[config.mk]
export PLATFORM = asap7
export DESIGN_NAME = ifft_iterative_flat
export DESIGN_NICKNAME = d
export VERILOG_FILES = /design/src/rtl/fft_pkg.sv /design/src/rtl/ifft_iterative_if.sv /design/src/rtl/ifft_butterfly.sv /design/src/rtl/ifft_iterative.sv /design/src/flat_wrapper.sv
export SDC_FILE = /design/constraint.sdc
export NUM_CORES = 2
export LEC_CHECK = 0
export BUFFER_PORTS_ARGS = -buffer_cell BUFx2_ASAP7_75t_R
export CORE_UTILIZATION = 65
export CORNER = BC
export DETAILED_ROUTE_END_ITERATION = 10
export GPL_ROUTABILITY_DRIVEN = 0
export PLACE_DENSITY = 0.84
export SETUP_SLACK_MARGIN = 40.0
export SKIP_CTS_REPAIR_TIMING = 1
export SYNTH_ARGS = -nofsm -noshare
export SYNTH_HDL_FRONTEND = slang
export SYNTH_SLANG_ARGS = --single-unit
[constraint.sdc]
# times in ps, capacitances in fF
create_clock -name clk -period 3210 [get_ports clk]
set_clock_uncertainty 15 [all_clocks]
set_input_delay 160.5 -clock clk [delete_from_list [all_inputs] [get_ports clk]]
set_output_delay 160.5 -clock clk [all_outputs]
set_load 2 [all_outputs]
[src/rtl/fft_pkg.sv]
// Shared FFT/IFFT constants, sample/state types and the bit-reverse helper.
package fft_pkg;

  localparam int unsigned BUFFER_SIZE      = 8;
  localparam int unsigned SAMPLE_SIZE      = 16;
  localparam int unsigned TWIDDLE_SIZE     = 16;
  localparam int unsigned LOG2_BUFFER_SIZE = $clog2(BUFFER_SIZE);

  typedef struct packed {
    logic signed [SAMPLE_SIZE-1:0] re;
    logic signed [SAMPLE_SIZE-1:0] im;
  } cplx_t;

  typedef enum logic [1:0] {
    LOAD,
    COMPUTE,
    DRAIN
  } ifft_state_t;

  // Reverses the low `bits` bits of k; upper bits of the result are zero.
  function automatic logic [31:0] bitrev(input logic [31:0] k, input int unsigned bits);
    logic [31:0] r;
    r = '0;
    for (int unsigned i = 0; i < 32; i++) begin
      if (i < bits) begin
        r = (r << 1) | ((k >> i) & 32'd1);
      end
    end
    return r;
  endfunction

endpackage

[src/rtl/ifft_iterative_if.sv]
// Bin input stream and sample output stream of the iterative IFFT engine.
interface ifft_iterative_if #(
  parameter int unsigned SAMPLE_SIZE = fft_pkg::SAMPLE_SIZE
);

  logic                          in_valid;
  logic                          in_ready;
  logic signed [SAMPLE_SIZE-1:0] in_real;
  logic signed [SAMPLE_SIZE-1:0] in_imag;
  logic                          out_valid;
  logic                          out_ready;
  logic signed [SAMPLE_SIZE-1:0] out_real;
  logic signed [SAMPLE_SIZE-1:0] out_imag;
  logic                          out_last;

  // master: the environment feeding bins and taking samples; slave: the engine.
  modport master (
    output in_valid, in_real, in_imag, out_ready,
    input  in_ready, out_valid, out_real, out_imag, out_last
  );

  modport slave (
    input  in_valid, in_real, in_imag, out_ready,
    output in_ready, out_valid, out_real, out_imag, out_last
  );

endinterface

[src/rtl/ifft_butterfly.sv]
// Combinational radix-2 IFFT butterfly: conjugate-twiddle multiply, add/sub, halve, saturate.
// IFFT_ROUND_EN selects round-half-up instead of truncation for the per-stage halving.
module ifft_butterfly #(
  parameter int unsigned SAMPLE_SIZE  = 16,
  parameter int unsigned TWIDDLE_SIZE = 16
) (
  input  logic signed [SAMPLE_SIZE-1:0]  a_re,
  input  logic signed [SAMPLE_SIZE-1:0]  a_im,
  input  logic signed [SAMPLE_SIZE-1:0]  b_re,
  input  logic signed [SAMPLE_SIZE-1:0]  b_im,
  input  logic signed [TWIDDLE_SIZE-1:0] w_re,
  input  logic signed [TWIDDLE_SIZE-1:0] w_im,
  output logic signed [SAMPLE_SIZE-1:0]  a_out_re,
  output logic signed [SAMPLE_SIZE-1:0]  a_out_im,
  output logic signed [SAMPLE_SIZE-1:0]  b_out_re,
  output logic signed [SAMPLE_SIZE-1:0]  b_out_im
);

  localparam int unsigned PW = SAMPLE_SIZE + TWIDDLE_SIZE + 1;
  localparam int unsigned SW = SAMPLE_SIZE + 2;

  localparam logic signed [SW-1:0] SMAX = {3'b000, {(SAMPLE_SIZE - 1){1'b1}}};
  localparam logic signed [SW-1:0] SMIN = {3'b111, {(SAMPLE_SIZE - 1){1'b0}}};

  logic signed [PW-1:0] w_br, w_bi, w_wr, w_wi;
  logic signed [PW-1:0] w_prod_re, w_prod_im;
  logic signed [SW-1:0] w_p_re, w_p_im;
  logic signed [SW-1:0] w_sum_re, w_sum_im, w_dif_re, w_dif_im;

  function automatic logic signed [SAMPLE_SIZE-1:0] scale_sat(input logic signed [SW-1:0] v);
    logic signed [SW-1:0] h;
`ifdef IFFT_ROUND_EN
    h = (v + SW'(1)) >>> 1;
`else
    h = v >>> 1;
`endif
    if (h > SMAX) begin
      h = SMAX;
    end else if (h < SMIN) begin
      h = SMIN;
    end
    return $signed(h[SAMPLE_SIZE-1:0]);
  endfunction

  always_comb begin
    w_br = PW'(b_re);
    w_bi = PW'(b_im);
    w_wr = PW'(w_re);
    w_wi = PW'(w_im);
    // b times conj(w): (wr - j*wi)(br + j*bi)
    w_prod_re = w_wr * w_br + w_wi * w_bi;
    w_prod_im = w_wr * w_bi - w_wi * w_br;
    w_p_re    = SW'(w_prod_re >>> (TWIDDLE_SIZE - 1));
    w_p_im    = SW'(w_prod_im >>> (TWIDDLE_SIZE - 1));
    w_sum_re  = SW'(a_re) + w_p_re;
    w_sum_im  = SW'(a_im) + w_p_im;
    w_dif_re  = SW'(a_re) - w_p_re;
    w_dif_im  = SW'(a_im) - w_p_im;
    a_out_re  = scale_sat(w_sum_re);
    a_out_im  = scale_sat(w_sum_im);
    b_out_re  = scale_sat(w_dif_re);
    b_out_im  = scale_sat(w_dif_im);
  end

endmodule

[src/rtl/ifft_iterative.sv]
// Single-buffered in-place radix-2 IFFT: bit-reversed load, one butterfly per cycle, natural drain.
// IFFT_ROUND_EN (in ifft_butterfly) enables round-half-up per-stage scaling.
module ifft_iterative #(
  parameter int unsigned BUFFER_SIZE  = fft_pkg::BUFFER_SIZE,
  parameter int unsigned SAMPLE_SIZE  = fft_pkg::SAMPLE_SIZE,
  parameter int unsigned TWIDDLE_SIZE = fft_pkg::TWIDDLE_SIZE
) (
  input  logic                                    clk,
  input  logic                                    rst,
  input  logic [TWIDDLE_SIZE*BUFFER_SIZE/2-1:0]   twiddles_real,
  input  logic [TWIDDLE_SIZE*BUFFER_SIZE/2-1:0]   twiddles_imag,
  output logic                                    busy,
  ifft_iterative_if.slave                         bus
);

  import fft_pkg::*;

  localparam int unsigned LOG2N = $clog2(BUFFER_SIZE);
  localparam int unsigned AW    = LOG2N;
  localparam int unsigned TWB   = TWIDDLE_SIZE * BUFFER_SIZE / 2;

  ifft_state_t r_state;
  logic [AW-1:0] r_cnt, r_stage, r_bfly;
  logic r_out_valid, r_out_last;
  logic signed [SAMPLE_SIZE-1:0] r_out_re, r_out_im;
  logic signed [SAMPLE_SIZE-1:0] r_mem_re [BUFFER_SIZE];
  logic signed [SAMPLE_SIZE-1:0] r_mem_im [BUFFER_SIZE];

  logic w_load_fire;
  logic [31:0] w_rev32, w_t32, w_s32, w_half32, w_j32, w_a32, w_tw32;
  logic [AW-1:0] w_load_addr, w_a_idx, w_b_idx;
  logic [TWB-1:0] w_tw_re_sh, w_tw_im_sh;
  logic signed [TWIDDLE_SIZE-1:0] w_tw_re, w_tw_im;
  logic signed [SAMPLE_SIZE-1:0] w_a_re, w_a_im, w_b_re, w_b_im;

  assign bus.in_ready  = !rst && (r_state == LOAD);
  assign busy          = !rst && (r_state != LOAD);
  assign bus.out_valid = r_out_valid;
  assign bus.out_last  = r_out_last;
  assign bus.out_real  = r_out_re;
  assign bus.out_imag  = r_out_im;
  assign w_load_fire   = bus.in_valid && bus.in_ready;

  // Stage r_stage (0-based) has half-span 2^r_stage; butterfly t splits into group and offset j.
  always_comb begin
    w_rev32     = bitrev(32'(r_cnt), LOG2N);
    w_load_addr = w_rev32[AW-1:0];
    w_t32       = 32'(r_bfly);
    w_s32       = 32'(r_stage);
    w_half32    = 32'd1 << w_s32;
    w_j32       = w_t32 & (w_half32 - 32'd1);
    w_a32       = ((w_t32 >> w_s32) << (w_s32 + 32'd1)) | w_j32;
    w_a_idx     = w_a32[AW-1:0];
    w_b_idx     = w_a_idx | w_half32[AW-1:0];
    w_tw32      = w_j32 << (32'(LOG2N) - 32'd1 - w_s32);
    w_tw_re_sh  = twiddles_real >> (w_tw32 * TWIDDLE_SIZE);
    w_tw_im_sh  = twiddles_imag >> (w_tw32 * TWIDDLE_SIZE);
    w_tw_re     = w_tw_re_sh[TWIDDLE_SIZE-1:0];
    w_tw_im     = w_tw_im_sh[TWIDDLE_SIZE-1:0];
  end

  ifft_butterfly #(
    .SAMPLE_SIZE  (SAMPLE_SIZE),
    .TWIDDLE_SIZE (TWIDDLE_SIZE)
  ) u_butterfly (
    .a_re     (r_mem_re[w_a_idx]),
    .a_im     (r_mem_im[w_a_idx]),
    .b_re     (r_mem_re[w_b_idx]),
    .b_im     (r_mem_im[w_b_idx]),
    .w_re     (w_tw_re),
    .w_im     (w_tw_im),
    .a_out_re (w_a_re),
    .a_out_im (w_a_im),
    .b_out_re (w_b_re),
    .b_out_im (w_b_im)
  );

  // Sample storage is never cleared; a full load overwrites every location.
  always_ff @(posedge clk) begin
    if (w_load_fire) begin
      r_mem_re[w_load_addr] <= bus.in_real;
      r_mem_im[w_load_addr] <= bus.in_imag;
    end else if (!rst && r_state == COMPUTE) begin
      r_mem_re[w_a_idx] <= w_a_re;
      r_mem_im[w_a_idx] <= w_a_im;
      r_mem_re[w_b_idx] <= w_b_re;
      r_mem_im[w_b_idx] <= w_b_im;
    end
  end

  always_ff @(posedge clk) begin
    if (rst) begin
      r_state     <= LOAD;
      r_cnt       <= '0;
      r_stage     <= '0;
      r_bfly      <= '0;
      r_out_valid <= 1'b0;
      r_out_last  <= 1'b0;
      r_out_re    <= '0;
      r_out_im    <= '0;
    end else begin
      unique case (r_state)
        LOAD: begin
          if (w_load_fire) begin
            if (r_cnt == AW'(BUFFER_SIZE - 1)) begin
              r_cnt   <= '0;
              r_stage <= '0;
              r_bfly  <= '0;
              r_state <= COMPUTE;
            end else begin
              r_cnt <= r_cnt + AW'(1);
            end
          end
        end
        COMPUTE: begin
          if (r_bfly == AW'(BUFFER_SIZE / 2 - 1)) begin
            r_bfly <= '0;
            if (r_stage == AW'(LOG2N - 1)) begin
              r_cnt   <= '0;
              r_state <= DRAIN;
            end else begin
              r_stage <= r_stage + AW'(1);
            end
          end else begin
            r_bfly <= r_bfly + AW'(1);
          end
        end
        DRAIN: begin
          // First DRAIN cycle only primes the output register from address 0.
          if (!r_out_valid) begin
            r_out_valid <= 1'b1;
            r_out_re    <= r_mem_re[r_cnt];
            r_out_im    <= r_mem_im[r_cnt];
            r_out_last  <= (r_cnt == AW'(BUFFER_SIZE - 1));
          end else if (bus.out_ready) begin
            if (r_out_last) begin
              r_out_valid <= 1'b0;
              r_out_last  <= 1'b0;
              r_out_re    <= '0;
              r_out_im    <= '0;
              r_cnt       <= '0;
              r_state     <= LOAD;
            end else begin
              r_cnt      <= r_cnt + AW'(1);
              r_out_re   <= r_mem_re[r_cnt + AW'(1)];
              r_out_im   <= r_mem_im[r_cnt + AW'(1)];
              r_out_last <= ((r_cnt + AW'(1)) == AW'(BUFFER_SIZE - 1));
            end
          end
        end
        default: r_state <= LOAD;
      endcase
    end
  end

endmodule

[src/flat_wrapper.sv]
// flat-port wrapper written by rule: the top's interface ports become plain ports
module ifft_iterative_flat import fft_pkg::*;
#(
  parameter int unsigned BUFFER_SIZE  = fft_pkg::BUFFER_SIZE,
  parameter int unsigned SAMPLE_SIZE  = fft_pkg::SAMPLE_SIZE,
  parameter int unsigned TWIDDLE_SIZE = fft_pkg::TWIDDLE_SIZE
)
  (clk, rst, twiddles_real, twiddles_imag, busy, bus_in_valid, bus_in_real, bus_in_imag, bus_out_ready, bus_in_ready, bus_out_valid, bus_out_real, bus_out_imag, bus_out_last);
  ifft_iterative_if #(.SAMPLE_SIZE(SAMPLE_SIZE)) bus_i ();
  input  logic clk;
  input  logic rst;
  input  logic [TWIDDLE_SIZE*BUFFER_SIZE/2-1:0] twiddles_real;
  input  logic [TWIDDLE_SIZE*BUFFER_SIZE/2-1:0] twiddles_imag;
  output logic busy;
  input wire logic [$bits(bus_i.in_valid)-1:0] bus_in_valid;
  input wire logic [$bits(bus_i.in_real)-1:0] bus_in_real;
  input wire logic [$bits(bus_i.in_imag)-1:0] bus_in_imag;
  input wire logic [$bits(bus_i.out_ready)-1:0] bus_out_ready;
  output wire logic [$bits(bus_i.in_ready)-1:0] bus_in_ready;
  output wire logic [$bits(bus_i.out_valid)-1:0] bus_out_valid;
  output wire logic [$bits(bus_i.out_real)-1:0] bus_out_real;
  output wire logic [$bits(bus_i.out_imag)-1:0] bus_out_imag;
  output wire logic [$bits(bus_i.out_last)-1:0] bus_out_last;
  assign bus_i.in_valid = bus_in_valid;
  assign bus_i.in_real = bus_in_real;
  assign bus_i.in_imag = bus_in_imag;
  assign bus_i.out_ready = bus_out_ready;
  assign bus_in_ready = bus_i.in_ready;
  assign bus_out_valid = bus_i.out_valid;
  assign bus_out_real = bus_i.out_real;
  assign bus_out_imag = bus_i.out_imag;
  assign bus_out_last = bus_i.out_last;
  ifft_iterative #(.BUFFER_SIZE(BUFFER_SIZE), .SAMPLE_SIZE(SAMPLE_SIZE), .TWIDDLE_SIZE(TWIDDLE_SIZE)) u_core (.clk(clk), .rst(rst), .twiddles_real(twiddles_real), .twiddles_imag(twiddles_imag), .busy(busy), .bus(bus_i));
endmodule
==> metrics.txt <==
status finished, violations left; failing checks max-slew violations; Starting Density 0.656; grt total ovfl 0; PortBufs roughly 200; Hold Crit Depth 1; CP endpoint u_core.r_mem_re[0][14]$_DFFE_PP_; period utilization 0.552; fin crit period 1773 ps; synthesis-stage register bit count 304; io pins 200; Yosys cell types 55; Avg Cell Area, Syn around 0.11 um^2; Avg WL per Cell ~3.0 um; post-route ant nets 0; core area 1630 um^2; row count roughly 150; Final setup viols 0; setup TNS 0 ps; CTS max path bufs 3; CP required 3262 ps; number of buffers and inverters on the critical path 15; ant diodes 0; most common cell after layout, fill and taps aside INVx1; Layout area overhead -0.807%; ys flop type DFFHQNx1; Die Y around 43 um; root buf cell BUFx8; reg2reg start u_core.r_bfly[0]$_SDFFE_PP0P_; most frequent cells in the layout 2092 x INVx1, 1062 x FAx1, 742 x NOR2x1; Clock transition at path regs around 18 ps; largest net degree at the start of global routing 137; Total Wirelength around 30000 um; MaxCap Viol Count 0; mapped cell area ~1100 um^2; CTS tree built; Worst Reg2Reg Path Length in Cells 52; Post-Syn Nets around 11000; flop-to-flop setup slack around 1400 ps; Fin. Hold Viols 0; Setup crit start u_core.r_bfly[0]$_SDFFE_PP0P_; Via density 8.65; cells after synthesis 9932; max-slew violation count 23; Crit-path slowest cell INVx2; sequential area share after synthesis 0.0829; CTS Buf Count 16; slew margin rel. -0.0829; clk sinks between 300 and 400; Critical Path Max Stage Delay 92 ps; fraction of layout cells with a size suffix above 1 0.316; DPL Wire Length ~22000 um; die area 1810 um^2; vias in the first global route 79288; H-Tree Depth 1; first-pass iteration count of the detailed router 7; first-pass GRT wire length around 44000 um; worst skew pair latency 72 ps; WP depth 52; CP Data Arrival Time ~1800 ps; Worst setup EP type flop; reg2reg end u_core.r_mem_re[0][14]$_DFFE_PP_; Tightest Pin Transition roughly 350 ps; Max Clock Freq approximately 560 MHz; total number of vias approximately 86000; total number of yosys warnings 1; delay-heaviest family, CP compound AO/OA/AOI/OAI gates; startpoint types flop; Worst path most repeated cell FAx1; Tightest Hold Check Type flop to flop; Iteration-0 DRC Markers 3085; critical path class flop to flop; RSZ-0062 raised after global routing false; min-delay src u_core.r_mem_re[0][14]$_DFFE_PP_; Tot GR Track Use 0.195; Die X approximately 43 um; post-layout net count between 10000 and 15000; CP Max Fanout 116; DRC viols 0; Synth async-reset ratio 0
## kinds of logic after synthesis
| kind of cell | after synthesis | synth area share |
|---|---|---|
| simple gates | 2946 | 0.246 |
| flops | 304 | 0.0829 |
| buf+inv | 2789 | 0.134 |
| compound gates | 2078 | 0.226 |
| xor+xnor | 575 | 0.0863 |
| fa+ha+maj | 1240 | 0.225 |
## registers in the layout (all words and copies together), names as in the netlist, named ones only
signal                cells
u_core.r_mem_re         128
u_core.r_mem_im         128
u_core.r_stage            3
u_core.r_cnt              3
u_core.bus.out_valid      1
u_core.bus.out_imag      16
u_core.r_state            2
u_core.r_bfly             3
u_core.bus.out_last       1
u_core.bus.out_real      16
## synth_stat cells (all sizes together) (10+ instances only)
master     n  area, um^2
AOI221    36        7.35
BUF      694        51.7
AO31      26        6.07
AO22      22        2.95
AND2     323        28.3
OR5       11        1.28
AO21     576        50.6
OA33      15        2.19
OAI21     85        9.91
AO211     37        8.63
NAND3     14        2.38
INV     2095        91.7
NAND2    696        60.9
OR3      348        30.5
AOI21    122        14.2
FA      1062         217
AND4      36        3.69
OR2      490        42.9
OA211    588        68.6
XNOR2    408        65.5
DFFHQN   304        88.6
OA22      28        4.08
MAJ      178        23.4
AO32      31        3.62
AO221     44        6.42
OA21     320        32.7
NOR2     742        64.9
AND3     204        18.0
XOR2     167        26.8
OR4       50        5.10
OAI22     10        1.46
NOR3      23        3.82
OA31      22        4.81
AOI22     18        2.62
AOI211    44        7.70
AO33      47        6.85
## metal layers
metal	track usage	wire (um)	vias up
M3	0.413	14900	9606
M5	0.0570	1590	107
M7	0.00113	21	-
M1	-	-	28479
M2	0.393	7220	46573
M4	0.0865	6290	1313
M6	0.00589	175	11
## how the worst min path moves through the flow
stage / end / slack (ps)
after floorplan: u_core.r_mem_re[0][14]$_DFFE_PP_ / 27
after global placement: u_core.r_mem_re[0][14]$_DFFE_PP_ / 28
after detailed placement: u_core.r_mem_re[0][14]$_DFFE_PP_ / 30
after CTS: u_core.r_mem_re[0][14]$_DFFE_PP_ / 30
after global routing: u_core.r_mem_re[0][14]$_DFFE_PP_ / 32
final: u_core.r_mem_re[0][14]$_DFFE_PP_ / 30
## final cells by class
cell class                 count  area (um^2)
clock inverter                 4        0.350
clock buffer                  24         6.55
fill                        8021          569
multi-input combinational   6839          837
timing repair buffer         313         25.2
sequential                   304         88.7
tap                          373         10.9
inverter                    2095         91.7
## through the flow
stage	cells	instance area [um^2]	setup slack (ps)	hold WS (ps)	util
after floorplan	9932	1070	1810	26.9	-
after global placement	9923	1050	1527	28.5	0.647
after detailed placement	9924	1050	1520	29.5	0.647
after CTS	9952	1060	1516	29.7	0.651
after global routing	9952	1060	1414	32.0	0.651
final	9952	1060	1437	30.3	0.651
Power is not shown: default switching activity piles up to over one toggle a cycle in this logic, so the estimate is an artifact.
